## src/rtl/tpc_wr_arbiter.sv

```systemverilog
// rtl/tpc_wr_arbiter.sv - four-channel round-robin burst write arbiter feeding pcie_tx
module tpc_wr_arbiter #(
   parameter int NCH = 4
) (
   input  logic            clock,
   input  logic            reset_n,
   input  logic [NCH-1:0]  wri_valid,
   output logic [NCH-1:0]  wri_ready,
   input  logic [NCH-1:0]  wri_last,
   input  logic [63:0]     wri_addr_0,
   input  logic [63:0]     wri_addr_1,
   input  logic [63:0]     wri_addr_2,
   input  logic [63:0]     wri_addr_3,
   input  logic [63:0]     wri_data_0,
   input  logic [63:0]     wri_data_1,
   input  logic [63:0]     wri_data_2,
   input  logic [63:0]     wri_data_3,
   output logic            wro_valid,
   input  logic            wro_ready,
   output logic [63:0]     wro_addr,
   output logic [63:0]     wro_data,
   output logic            wro_last,
   output logic [1:0]      grant,
   output logic            busy
);

   typedef enum logic {IDLE, BURST} state_t;

   state_t      state_q, state_d;
   logic [1:0]  grant_d;
   logic [1:0]  rr_q, rr_d;
   logic [1:0]  idx;
   logic        found;
   logic        take;
   logic [63:0] sel_addr, sel_data;
   logic        sel_last;

   assign busy = (state_q == BURST);

   // Route the granted channel's beat fields toward the output register.
   always_comb begin
      sel_addr = wri_addr_0;
      sel_data = wri_data_0;
      case (grant)
         2'd1: begin sel_addr = wri_addr_1; sel_data = wri_data_1; end
         2'd2: begin sel_addr = wri_addr_2; sel_data = wri_data_2; end
         2'd3: begin sel_addr = wri_addr_3; sel_data = wri_data_3; end
         default: begin sel_addr = wri_addr_0; sel_data = wri_data_0; end
      endcase
      sel_last = wri_last[grant];
   end

   // Arbitration in IDLE, beat acceptance and burst termination in BURST.
   always_comb begin
      state_d   = state_q;
      grant_d   = grant;
      rr_d      = rr_q;
      wri_ready = '0;
      take      = 1'b0;
      found     = 1'b0;
      idx       = rr_q;
      case (state_q)
         IDLE: begin
            for (int i = 0; i < 4; i++) begin
               idx = rr_q + 2'(i);
               if (!found && wri_valid[idx]) begin
                  found   = 1'b1;
                  grant_d = idx;
                  state_d = BURST;
               end
            end
         end
         BURST: begin
            wri_ready[grant] = ~wro_valid | wro_ready;
            take = wri_valid[grant] & wri_ready[grant];
            if (take && sel_last) begin
               state_d = IDLE;
               rr_d    = grant + 2'd1;
            end
         end
         default: state_d = IDLE;
      endcase
   end

   // State, grant and round-robin pointer registers.
   always_ff @(posedge clock or negedge reset_n) begin
      if (!reset_n) begin
         state_q <= IDLE;
         grant   <= 2'd0;
         rr_q    <= 2'd0;
      end else begin
         state_q <= state_d;
         grant   <= grant_d;
         rr_q    <= rr_d;
      end
   end

   // Single-stage output register: load on accept, otherwise drain when the sink takes it.
   always_ff @(posedge clock or negedge reset_n) begin
      if (!reset_n) begin
         wro_valid <= 1'b0;
         wro_addr  <= 64'd0;
         wro_data  <= 64'd0;
         wro_last  <= 1'b0;
      end else if (take) begin
         wro_valid <= 1'b1;
         wro_addr  <= sel_addr;
         wro_data  <= sel_data;
         wro_last  <= sel_last;
      end else if (wro_ready) begin
         wro_valid <= 1'b0;
      end
   end

endmodule

```

## config.mk

```make
export PLATFORM = ihp-sg13g2
export DESIGN_NAME = tpc_wr_arbiter
export DESIGN_NICKNAME = d
export VERILOG_FILES = /design/src/rtl/tpc_wr_arbiter.sv
export SDC_FILE = /design/constraint.sdc
export NUM_CORES = 1
export LEC_CHECK = 0
export BUFFER_PORTS_ARGS = -buffer_cell sg13g2_buf_2
export CAP_MARGIN = 10
export CELL_PAD_IN_SITES_DETAIL_PLACEMENT = 1
export CELL_PAD_IN_SITES_GLOBAL_PLACEMENT = 2
export CORE_MARGIN = 24
export CORE_UTILIZATION = 28
export CTS_BUF_LIST = sg13g2_buf_4
export DETAILED_ROUTE_END_ITERATION = 10
export PLACE_DENSITY = 0.9
export SLEW_MARGIN = 20
export SYNTH_ARGS = -nofsm -noshare
export SYNTH_HDL_FRONTEND = slang
export SYNTH_SLANG_ARGS = --single-unit
export TNS_END_PERCENT = 5
```

## constraint.sdc

```tcl
create_clock -name clock -period 1.22 [get_ports clock]
set_input_delay 0.061 -clock clock [delete_from_list [all_inputs] [get_ports clock]]
set_output_delay 0.061 -clock clock [all_outputs]
set_load 0.05 [all_outputs]
```

==> out/metrics.cfg, run 1 <==
[final_layout]
antenna_cells=0
layout-drive-gt1-share_pct=52.29
register_area_um2=6617
area_growth_pct=73.24
final_util_pct=49.49
final_common_cell=buf_2
fin_cells=1482
layout_common_cells=675 x buf_2, 205 x dlygate4sd3_1, 133 x dfrbpq_1
finalNetCount=1998
multi_input_area_um2=7708
fillers=3301

[setup_path]
r2r-end=wro_addr[53]
critPathCaptureType=output port
rr_worst_depth=6
cp-start-kind=flop
r2r_start=grant[0]
worst_path_largest_cell_delay_ns=0.20
crit_type=flop to output port
critPathMaxFanout=5
rrSetupSlack_ns=0.06
required_ns=1.16
cpMostUsedCell=buf_4
worstPathCellList=buf_4 > nand3_1 > nor2_1 > buf_4
cp_slowest_cell=dfrbpq_1
timing.critical_path.arrival_ns=1.15

[sta]
skew_ns=0.007977
tightest_slew_ns=0.2818
setup_viol_count_final=0
layout_setup_ws_ns=0.007430
fmax_ghz=0.8247
slew_headroom_pct=88.76
period_minus_slack_ns=1.213
finalHoldViolations=0
rsz0062_at_grt=true
fin_crit_sh_pct=99.39
drv_fanout=1
finalMaxSlewViolations=0

[synthesis]
yosysTopAreaCell=dfrbpq_1
synthDistinctLibCells=24
syn-num-nets=1014
synth_comb_area_leader=multiplexers
synth_area_um2=14960
synth_compound_area_share_pct=0.7521
avgSynthCellArea_um2=30.46
ys_warn_count=1
synth_seq_area_share_pct=44.21
synth_cells=491
synth_seq_cells=135
synthMuxAreaShare_pct=49.01
ys_top_cells_by_area=dfrbpq_1 44%, mux4_1 33%, mux2_1 16%, buf_8 1.9%, buf_2 1.2%
synth_xor_area_share_pct=0.09704
synthSimpleGateAreaFrac_pct=1.601
synth_top_area_share_pct=44.21

[global_route]
grt_pass1_vias=8939
grt_pass1_wl_um=83730
grt.total_usage_pct=10.04
grt_max_degree=17
gr-total-overflow=0
antenna_found_initial=0

[cts]
cts_root_buf=buf_4
cts.sinks=135
cts_buffers=49
clock_latency_ns=0.38
cts_tree=built
path_clk_slew_ns=0.04
htreeDepth=5
cts_setup_buffers=0
cts_buffer_depth=3

[status]
status=finished, violations left
violations=max-fanout violations

[detailed_routing]
wl_per_cell_um=48.64
drc=0
finalWirelength_um=72080
drt_pass1_iterations=5
drt-initial-drc-count=599
avgViaCountPerCell=6.092
drtAntennaViolNets=0
vias=9029

[floorplanning]
dieHeight_um=279.1
dieArea_um2=77910
fp-row-count=60
pin_count=660
tap_cells=0
start_util_pct=28.57
core_area_um2=52360
fp.dieW_um=279.1

[pwr]
ir_worst_vdd_uv=13610
power.density_nw_per_um2=1180
p_leak_nw=1775

[min_path]
hold_path_end=wro_data[27]
hold_start=wri_data_2[27]
hold_depth=3
hold_path_class=input pin to flop

[placement]
dp_slack_ns=-0.04878
gp_congestion=0.6410
dp_cells=1219
port-buffer-count=659
dpl.hpwl_um=53190

[run]
cap_violations=0

-- per-layer routing --
metal | part of all wire (%) | track usage (%) | wire length (µm) | up-vias
Metal4 | 3.3 | 0.2099 | 2389 | 8
Metal5 | 0.057 | 0 | 41 | -
Metal1 | - | - | - | 4233
Metal2 | 57 | 25.49 | 40990 | 4527
Metal3 | 40 | 15.50 | 28660 | 261
-- how the worst max path moves through the flow --
stage | start | depth (start not counted) | end
final | busy | 4 | wri_ready[1]
after global routing | busy | 4 | wri_ready[1]
after CTS | grant[1] | 4 | grant[1]
after detailed placement | grant[0] | 6 | wro_data[62]
after global placement | grant[0] | 6 | wro_addr[11]
after floorplan | grant[0] | 4 | wri_ready[0]
-- what timing repair did --
item,CTS,global route
pin swaps,1,2
setup endpoints to repair,13,32
hold endpoints to repair,27,61
hold buffers,54,151
gates resized for setup,9,12
-- state kept, by name, indices dropped and copies added, names as in the netlist --
| name | cells |
|---|---|
| busy | 1 |
| grant | 2 |
| rr_q | 2 |
| wro_addr | 64 |
| wro_data | 64 |
| wro_last | 1 |
| wro_valid | 1 |
-- kinds of logic after synthesis --
group | count (synthesis)
AND/OR/NAND/NOR | 27
buffers and inverters | 56
AO/OA/AOI/OAI | 11
flip-flops | 135
multiplexers | 261
XOR/XNOR | 1
-- cells in the mapped netlist --
cell / n
dfrbpq_1: 135
o21ai_1: 4
a221oi_1: 1
a21o_1: 2
buf_4: 3
and3_1: 1
nand3_1: 2
inv_1: 7
nor3_1: 4
and2_1: 1
buf_2: 20
nand2b_1: 4
buf_1: 14
a21oi_1: 4
nor4_1: 1
buf_8: 12
nor2_1: 8
or2_1: 1
mux2_1: 131
xor2_1: 1
nand2_1: 3
mux4_1: 130
nor2b_2: 1
and4_1: 1
-- cell type report --
| type | instances | share of cell area, % |
|---|---|---|
| timing repair buffer | 982 | 41.64 |
| multi-input combinational | 300 | 29.74 |
| sequential | 135 | 25.54 |
| clock buffer | 49 | 2.745 |
| clock inverter | 9 | 0.1890 |
| inverter | 7 | 0.1470 |
-- worst max-delay path: cells and delay by family (launching register included) --
| family | cells | cell delay [ns] |
|---|---|---|
| buffers and inverters | 2 | 0.29 |
| DFF | 1 | 0.20 |
| and+or+nand+nor | 2 | 0.29 |
-- power breakdown --
group          internal [mW]  switching [mW]
Combinational           9.02            8.74
Clock                   1.49            1.22
Sequential              9.25           0.842
-- stage by stage --
step                cell area, µm²  total power, mW  hold WS (ns)  setup TNS [ns]
floorplan                    14970            22.16        0.1580        -0.01904
global placement             21690            26.99        0.3077               0
detailed placement           21690            27.21        0.3088         -0.3499
CTS                          23390            30.18     0.0001272               0
global route                 25910            31.82      -0.02713         -0.2696
finish                       25910            30.57       0.03137               0
No activity file was read; power rests on OpenSTA's default activity.
==> inputs of run 2 (changes only) <==
- CAP_MARGIN: 10 -> 20
- RECOVER_POWER: unset -> 100
==> run 2 against run 1 <==
Against the previous run: the flow still finishes with violations (max-fanout violations); register-to-register slack worse by 0.04 ns; die area stayed put; combinational power is 4% lower; wire length is 0.25% lower; design area is 1.4% lower; count of clock-buffer cells in the layout stayed put; critical endpoint is now wro_data[45]; largest cell class unchanged.
==> out/metrics.cfg, run 2 (same netlist as run 1, synthesis figures left out) <==
[global_route]
antenna_found_initial=0  ; unchanged
gr-total-overflow=0  ; unchanged
grt_pass1_vias=8939  ; unchanged
grt_pass1_wl_um=83730  ; unchanged
grt_max_degree=17  ; unchanged
grt.total_usage_pct=10.04  ; unchanged

[cts]
cts_tree=built
cts_buffers=49  ; unchanged
path_clk_slew_ns=0.04  ; about the same
cts.sinks=135  ; unchanged
cts_setup_buffers=0  ; unchanged
cts_buffer_depth=3  ; unchanged
htreeDepth=5  ; unchanged
cts_root_buf=buf_4
clock_latency_ns=0.38  ; about the same

[final_layout]
area_growth_pct=70.90
layout_common_cells=546 x buf_2, 205 x dlygate4sd3_1, 196 x buf_1
layout-drive-gt1-share_pct=42.85  ; -9.4 points
final_common_cell=buf_2
antenna_cells=0  ; unchanged
finalNetCount=1998  ; unchanged
top_regs=wro_addr: 64 flops, wro_data: 64 flops
fillers=3370  ; +2.1%

[pwr]
power_mw=29.85  ; -2.4%
ir_worst_vdd_uv=12380  ; -9.1%
p_int_mw=19.12  ; -3.3%
p_leak_nw=1780  ; +0.29%
sequentialPowerShare_pct=33.7  ; +0.7 points
clkPwrFrac_pct=9.1  ; +0.2 points
power.density_nw_per_um2=1168  ; -1.0%
power_frac_comb_pct=57.2  ; -0.9 points
net-switching-power_mw=10.73  ; -0.71%
p_sw_share_pct=35.95  ; +0.60 points

[setup_path]
worst_path_largest_cell_delay_ns=0.22  ; +0.02 ns
timing.critical_path.arrival_ns=1.47  ; +0.32 ns
worstPathCellList=mux4_1 > nand3_1 > buf_2 > buf_1 > mux2_1
crit_type=flop to flop
required_ns=1.48  ; +0.32 ns
critPathCaptureType=flop
cp_slowest_cell=mux4_1
critPathMaxFanout=7  ; +2
cp-start-kind=flop

[floorplanning]
tap_cells=0  ; unchanged
dieHeight_um=279.1  ; unchanged
fp.dieW_um=279.1  ; unchanged
pin_count=660  ; unchanged
core_area_um2=52360  ; unchanged
fp-row-count=60  ; unchanged
dieArea_um2=77910  ; unchanged
start_util_pct=28.57  ; unchanged

[sta]
fin_crit_sh_pct=98.71  ; -0.68 points
finalHoldViolations=0  ; unchanged
period_minus_slack_ns=1.204  ; -0.008308 ns
drv_fanout=1  ; unchanged
tns_ns=0  ; unchanged
skew_ns=0.006730  ; -0.001247 ns
finalMaxSlewViolations=0  ; unchanged
slew_headroom_pct=87.34  ; -1.4 points
setup_viol_count_final=0  ; unchanged
fmax_ghz=0.8304  ; +0.69%
rsz0062_at_grt=true
tightest_slew_ns=0.3174  ; +0.03555 ns
layout_setup_ws_ns=0.01574  ; +0.008308 ns

[status]
violations=max-fanout violations
status=finished, violations left

[detailed_routing]
drt-initial-drc-count=558  ; -6.8%
vias=9083  ; +0.60%
wl_per_cell_um=48.52  ; -0.25%
drtAntennaViolNets=0  ; unchanged
drt_pass1_iterations=5  ; unchanged
avgViaCountPerCell=6.129  ; +0.60%
finalWirelength_um=71900  ; -0.25%
drc=0  ; unchanged

[placement]
port-buffer-count=659  ; unchanged
gp_congestion=0.6410  ; unchanged
dp_slack_ns=-0.04878  ; unchanged
dpl.hpwl_um=53190  ; unchanged

[run]
cap_violations=0  ; unchanged

[min_path]
hold_path_class=input pin to flop

-- run 2: cell count changes in the layout (fill, tap and decap cells not counted) --
cell,change
buf_1,+140
buf_2,-129
buf_4,-7
buf_8,-4
-- run 2: layer usage --
| metal | up-vias | track usage [%] | routed length [µm] |
|---|---|---|---|
| Metal5 | - | 0 | 45 |
| Metal4 | 8 | 0.2099 | 2705 |
| Metal2 | 4572 | 25.49 | 40570 |
| Metal1 | 4227 | - | - |
| Metal3 | 276 | 15.50 | 28580 |
-- run 2: worst paths after layout --
path	from	to	slack (ns)	cells after the start
worst max-delay path	grant[0]	wro_data[45]	0.02	5
worst min register to register	wro_data[19]	wro_data[19]	0.32	1
max in group asynchronous	reset_n	wro_addr[28]	0.59	3
worst max register to register	grant[0]	wro_data[45]	0.02	5
min in group asynchronous	reset_n	wro_data[9]	0.23	2
worst min-delay path	wri_data_2[27]	wro_data[27]	0.03	3
-- run 2: power groups by stage --
stage / sequential [mW] / combinational [mW] / clock, mW
after global routing: 10.3 / 17.9 / 2.97
final: 10.1 / 17.1 / 2.71
after global placement: 10.1 / 16.9 / 0
after detailed placement: 10.2 / 17.0 / 0
after CTS: 10.1 / 17.3 / 2.77
after floorplan: 13.5 / 8.65 / 0
-- run 2: cell type report --
class                           count  area [µm²]  share of cell area (%)
Clock inverter                      9       48.99                  0.1916
Inverter                            7       38.10                  0.1491
Clock buffer                       49       711.2                   2.782
Multi-Input combinational cell    300        7708                   30.15
Timing Repair Buffer              982       10440                   40.84
Sequential cell                   135        6617                   25.89
-- run 2: metrics by stage --
| step | util (%) | hold WS (ns) | instances | area [µm²] |
|---|---|---|---|---|
| after floorplan | - | 0.1580 | 491 | 14970 |
| after global placement | 41.41 | 0.3077 | 1218 | 21690 |
| after detailed placement | 41.43 | 0.3088 | 1219 | 21690 |
| after CTS | 44.66 | 0.0001272 | 1331 | 23390 |
| after global routing | 48.82 | -0.02713 | 1482 | 25560 |
| final | 48.82 | 0.03065 | 1482 | 25560 |
-- run 2: worst max-delay path: cells and delay by family (launching register included) --
kind                   cells  cell delay (ns)
buffers and inverters      2             0.38
flip-flops                 1             0.21
AND/OR/NAND/NOR            1             0.07
multiplexers               2             0.43
-- run 2: what timing repair did --
action | 4_1_cts | 5_1_grt
gates resized for setup | 9 | 12
setup endpoints to repair | 13 | 32
hold buffers | 54 | 151
endpoints found under the hold margin | 27 | 61
pin swaps | 1 | 2
